--- config.mk ---
export PLATFORM = asap7
export DESIGN_NAME = serial_addsub
export DESIGN_NICKNAME = d
export VERILOG_FILES = /design/src/rtl/serial_addsub.sv
export SDC_FILE = /design/constraint.sdc
export NUM_CORES = 1
export LEC_CHECK = 0
export BUFFER_PORTS_ARGS = -buffer_cell BUFx4_ASAP7_75t_R
export CORE_MARGIN = 1.2
export CORE_UTILIZATION = 30
export CORNER = WC
export CTS_CLUSTER_DIAMETER = 50
export CTS_CLUSTER_SIZE = 40
export DETAILED_ROUTE_END_ITERATION = 12
export SYNTH_ARGS = -nofsm -noshare
export SYNTH_HDL_FRONTEND = slang
export SYNTH_SLANG_ARGS = --single-unit
--- constraint.sdc ---
# times in ps, capacitances in fF
create_clock -name clk -period 810 [get_ports clk]
set_clock_uncertainty 20 [all_clocks]
set_input_delay 81 -clock clk [delete_from_list [all_inputs] [get_ports clk]]
set_output_delay 81 -clock clk [all_outputs]
set_load 1 [all_outputs]
--- src/rtl/serial_addsub.sv ---
// Digit-serial adder/subtractor: DIGIT bits per cycle over WIDTH-bit operands,
// with valid/ready handshakes on command and result sides.
module serial_addsub #(
  parameter int WIDTH = 8,
  parameter int DIGIT = 1
) (
  input  logic             clk,
  input  logic             rst,
  input  logic             start_valid,
  output logic             start_ready,
  input  logic [WIDTH-1:0] a,
  input  logic [WIDTH-1:0] b,
  input  logic             sub,
  output logic [WIDTH-1:0] out,
  output logic             cout,
  output logic             ovf,
  output logic             done_valid,
  input  logic             done_ready,
  output logic             busy
);
  localparam int NSTEPS = WIDTH / DIGIT;
  localparam int CW     = $clog2(NSTEPS) + 1;

  if (WIDTH < 2 || DIGIT < 1 || (WIDTH % DIGIT) != 0) begin : g_bad_params
    $error("serial_addsub: WIDTH must be >= 2 and a multiple of DIGIT");
  end

  typedef enum logic [1:0] {S_IDLE, S_RUN, S_DONE} state_t;

  state_t           r_state, w_state_nxt;
  logic [WIDTH-1:0] r_a, r_b, r_out;
  logic             r_carry, r_a_msb, r_b_msb, r_cout, r_ovf;
  logic [CW-1:0]    r_count;
  logic [DIGIT:0]   w_sum;
  logic [WIDTH-1:0] w_out_nxt;
  logic             w_last;

  assign w_sum  = {1'b0, r_a[DIGIT-1:0]} + {1'b0, r_b[DIGIT-1:0]} + {{DIGIT{1'b0}}, r_carry};
  assign w_last = (r_count == CW'(NSTEPS - 1));

  // New digit enters at the MSB end so the result lands LSB-aligned after NSTEPS shifts.
  if (DIGIT == WIDTH) begin : g_one_step
    assign w_out_nxt = w_sum[DIGIT-1:0];
  end else begin : g_multi_step
    assign w_out_nxt = {w_sum[DIGIT-1:0], r_out[WIDTH-1:DIGIT]};
  end

  always_ff @(posedge clk or posedge rst) begin
    if (rst) r_state <= S_IDLE;
    else     r_state <= w_state_nxt;
  end

  always_comb begin
    w_state_nxt = r_state;
    case (r_state)
      S_IDLE:  if (start_valid) w_state_nxt = S_RUN;
      S_RUN:   if (w_last)      w_state_nxt = S_DONE;
      S_DONE:  if (done_ready)  w_state_nxt = S_IDLE;
      default:                  w_state_nxt = S_IDLE;
    endcase
  end

  always_ff @(posedge clk or posedge rst) begin
    if (rst) begin
      r_a     <= '0;
      r_b     <= '0;
      r_out   <= '0;
      r_carry <= 1'b0;
      r_a_msb <= 1'b0;
      r_b_msb <= 1'b0;
      r_cout  <= 1'b0;
      r_ovf   <= 1'b0;
      r_count <= '0;
    end else begin
      case (r_state)
        S_IDLE: if (start_valid) begin
          r_a     <= a;
          r_b     <= sub ? ~b : b;
          r_carry <= sub;
          r_count <= '0;
          r_out   <= '0;
          r_cout  <= 1'b0;
          r_ovf   <= 1'b0;
          r_a_msb <= a[WIDTH-1];
          r_b_msb <= sub ? ~b[WIDTH-1] : b[WIDTH-1];
        end
        S_RUN: begin
          r_out   <= w_out_nxt;
          r_a     <= r_a >> DIGIT;
          r_b     <= r_b >> DIGIT;
          r_carry <= w_sum[DIGIT];
          r_count <= r_count + CW'(1);
          if (w_last) begin
            r_cout <= w_sum[DIGIT];
            r_ovf  <= (r_a_msb == r_b_msb) && (w_sum[DIGIT-1] != r_a_msb);
          end
        end
        default: ;
      endcase
    end
  end

  assign out         = r_out;
  assign cout        = r_cout;
  assign ovf         = r_ovf;
  assign start_ready = (r_state == S_IDLE);
  assign done_valid  = (r_state == S_DONE);
  assign busy        = (r_state != S_IDLE);
endmodule

==> metrics.md <==
| Metric | Value |
|---|---|
| Die area | `approximately 140 sq um` |
| CTS buffer count | `5` |
| Pre-CTS WS | `292 ps` |
| Max Slew Vio Count | `0` |
| Synth top area cells | `DFFASRHQNx1, AO32x1, INVx1` |
| Total of flip-flops plus latches after synthesis | `35` |
| Iter 0 DRT Violations | `47` |
| Reg clk slew, reported paths | `53 ps` |
| Top cells by count, synth | `DFFASRHQNx1, INVx1, AO32x1, AO21x1, BUFx2` |
| Worst Max-Slew Pin Slew | `235 ps` |
| Status | `finished, final reports clean` |
| Worst reg2reg endpoint | `out[7]` |
| Final period util | `0.647` |
| Count leader, synth | `DFFASRHQNx1` |
| CP max FO | `20` |
| Syn avg cell area | `0.149 sq um` |
| Distinct cell type count after synthesis | `28` |
| Total power draw | `a little under 0.2 mW` |
| Post-route DRC | `0` |
| Die height | `11.8 um` |
| Post-DP HPWL | `361 um` |
| Initial DRT Pass Iterations | `4` |
| Core ar. | `86.3 sq um` |
| # Max-Cap Violations | `0` |
| CTS resizes | `0` |
| Hold Crit Class | `input port to flip-flop` |
| Pwr/cell area | `6090 nW/um^2` |
| Final core utilization | `0.377` |
| Static leakage | `292 nW` |
| GRT Util Overall | `0.0450` |
| Final WL | `500 um` |
| End of the critical path | `out[7]` |
| Internal reg-to-reg setup slack | `286 ps` |
| DR WL/cell | `1.64 um` |
| Final instance area | `32.6 sq um` |
| Mapped Cells | `179` |
| Largest area contributor in the netlist | `DFFASRHQNx1` |
| Share of layout cells above drive strength 1 | `0.309` |
| Peak Freq | `1.91 GHz` |
| Register area share after synthesis | `0.496` |
| Clock Path Buffers | `2` |
| Die Wd | `11.8 um` |
| Clock latency at the later pin of the worst-skew pair | `roughly 79 ps` |
| Crit end category | `flip-flop` |
| Max-slew headroom | `0.265` |
| Avg Vias per Cell | `5.98` |
| Hold Path Depth | `2` |
| Global-route wire length before repair | `804 um` |
| Sinks on Clock Net | `35` |
| I/O Pins | `34` |
| Layout overhead on the synthesized area | `21.8%` |
| Reg-to-reg startpoint | `r_state[0]` |
| Row count | `34` |
| Synth Flop Type | `DFFASRHQNx1` |
| RSZ-0062 raised after global routing | `false` |
| Congestion Overflow GR | `0` |
| CTS tree | `done` |
| Initial core utilization | `0.310` |
| Post-CTS setup buffers | `0` |
| PnR worst setup slack | `286 ps` |
| Crit path time final | `524 ps` |
| Data arrival time of the critical path | `552 ps` |
| CP startpoint kind | `flip-flop` |
| ANT nets after route | `0` |
| IO buf count | `33` |
| Critical path class | `flip-flop to flip-flop` |
| Post-DP Area | `around 32 sq um` |
| GP Congestion | `0.518` |
| Vias post-DR | `1817` |
| Post-Layout Cell Count | `304` |
| Nets | `257` |
| Root Driver | `BUFx2` |
| Placed Instances | `between 200 and 300` |
| CP Data Required Time | `around 840 ps` |
| Vias in the first global route | `1675` |
| Synth warnings | `1` |
| Worst hold slack | `20.7 ps` |
| Async set or reset register ratio after synthesis | `1.00` |
| Register-to-Register Path Depth | `4` |
| Hold-fix buffers, CTS | `0` |
| Peak supply drop | `0.00151 V` |
| Final hold viol count | `0` |
| Pin count of the biggest net entering global routing | `36` |
| H-Tree Level Count | `2` |
| Setup violators final | `0` |
| Share of the synthesized area in the top cell type | `0.496` |
| Setup_tns | `0 ps` |
| Mapped Area | `26.7 sq um` |
| Layout fillers | `between 400 and 500` |
| Start point of the critical path | `r_state[0]` |
| Ant. Diodes | `0` |
[cells by family after synthesis]
family / share of synthesized area
compound gates: 0.216
buf+inv: 0.127
flops: 0.496
simple gates: 0.0976
xor+xnor: 0.0540
fa+ha+maj: 0.00763
other cells: 0.00164
[worst min-delay path by stage]
stage	startpoint	endpoint	slack [ps]
floorplan	r_b[7]	r_b[7]	60
global placement	r_a[3]	r_a[3]	63
detailed placement	r_a[3]	r_a[3]	63
CTS	done_ready	r_state[1]	20
global route	a[7]	r_a_msb	15
finish	a[7]	r_a_msb	21
[power breakdown]
group / switching [mW] / total, mW / internal, mW
logic: 0.0446 / 0.0980 / 0.0533
registers: 0.0132 / 0.0766 / 0.0634
clock network: 0.0127 / 0.0235 / 0.0108
total: 0.0704 / 0.198 / 0.127
[placed cells by master (no fill, tap or decap), types with 5 or more instances in the layout]
| master | Yosys | final |
|---|---|---|
| DFFASRHQNx1 | 35 | 35 |
| TIEHIx1 | 1 | 35 |
| BUFx4 | 0 | 33 |
| INVx1 | 31 | 30 |
| AO32x1 | 17 | 17 |
| AO21x1 | 13 | 13 |
| OR3x1 | 9 | 9 |
| BUFx2 | 12 | 9 |
| XOR2x2 | 8 | 8 |
| OA211x2 | 7 | 7 |
| AOI21x1 | 7 | 7 |
| OA21x2 | 5 | 5 |
[worst max-delay path: stages (launching register included)]
cell	delay (ps)
DFFASRHQNx1	155
INVx3	72
OAI21x1	98
BUFx2	92
AO32x1	55
[sequential cells by signal (all words and copies together), names as in the netlist]
signal	count
r_state	2
ovf	1
r_carry	1
r_b	8
r_b_msb	1
r_count	4
r_a_msb	1
out	8
cout	1
r_a	8
[per-layer routing]
| metal | vias up | track usage | part of all wire | wire (um) |
|---|---|---|---|---|
| M7 | - | 0 | 0 | 0 |
| M6 | 0 | 0 | 0 | 0 |
| M5 | 3 | 0.0197 | 0.054 | 27 |
| M4 | 31 | 0.0203 | 0.12 | 61 |
| M3 | 122 | 0.0800 | 0.44 | 220 |
| M2 | 993 | 0.103 | 0.38 | 190 |
| M1 | 668 | - | - | - |
[final cells by class]
cell class	instances	area, sq um	share of cell area
flip-flops and latches	35	13.3	0.408
multi-input cells	90	10.0	0.308
repair buffers	35	3.51	0.108
well taps	68	1.98	0.0609
tie cells	35	1.53	0.0470
inverters	33	1.52	0.0466
clock buffers	8	0.714	0.0219
Power figures use the tool's default switching activity.
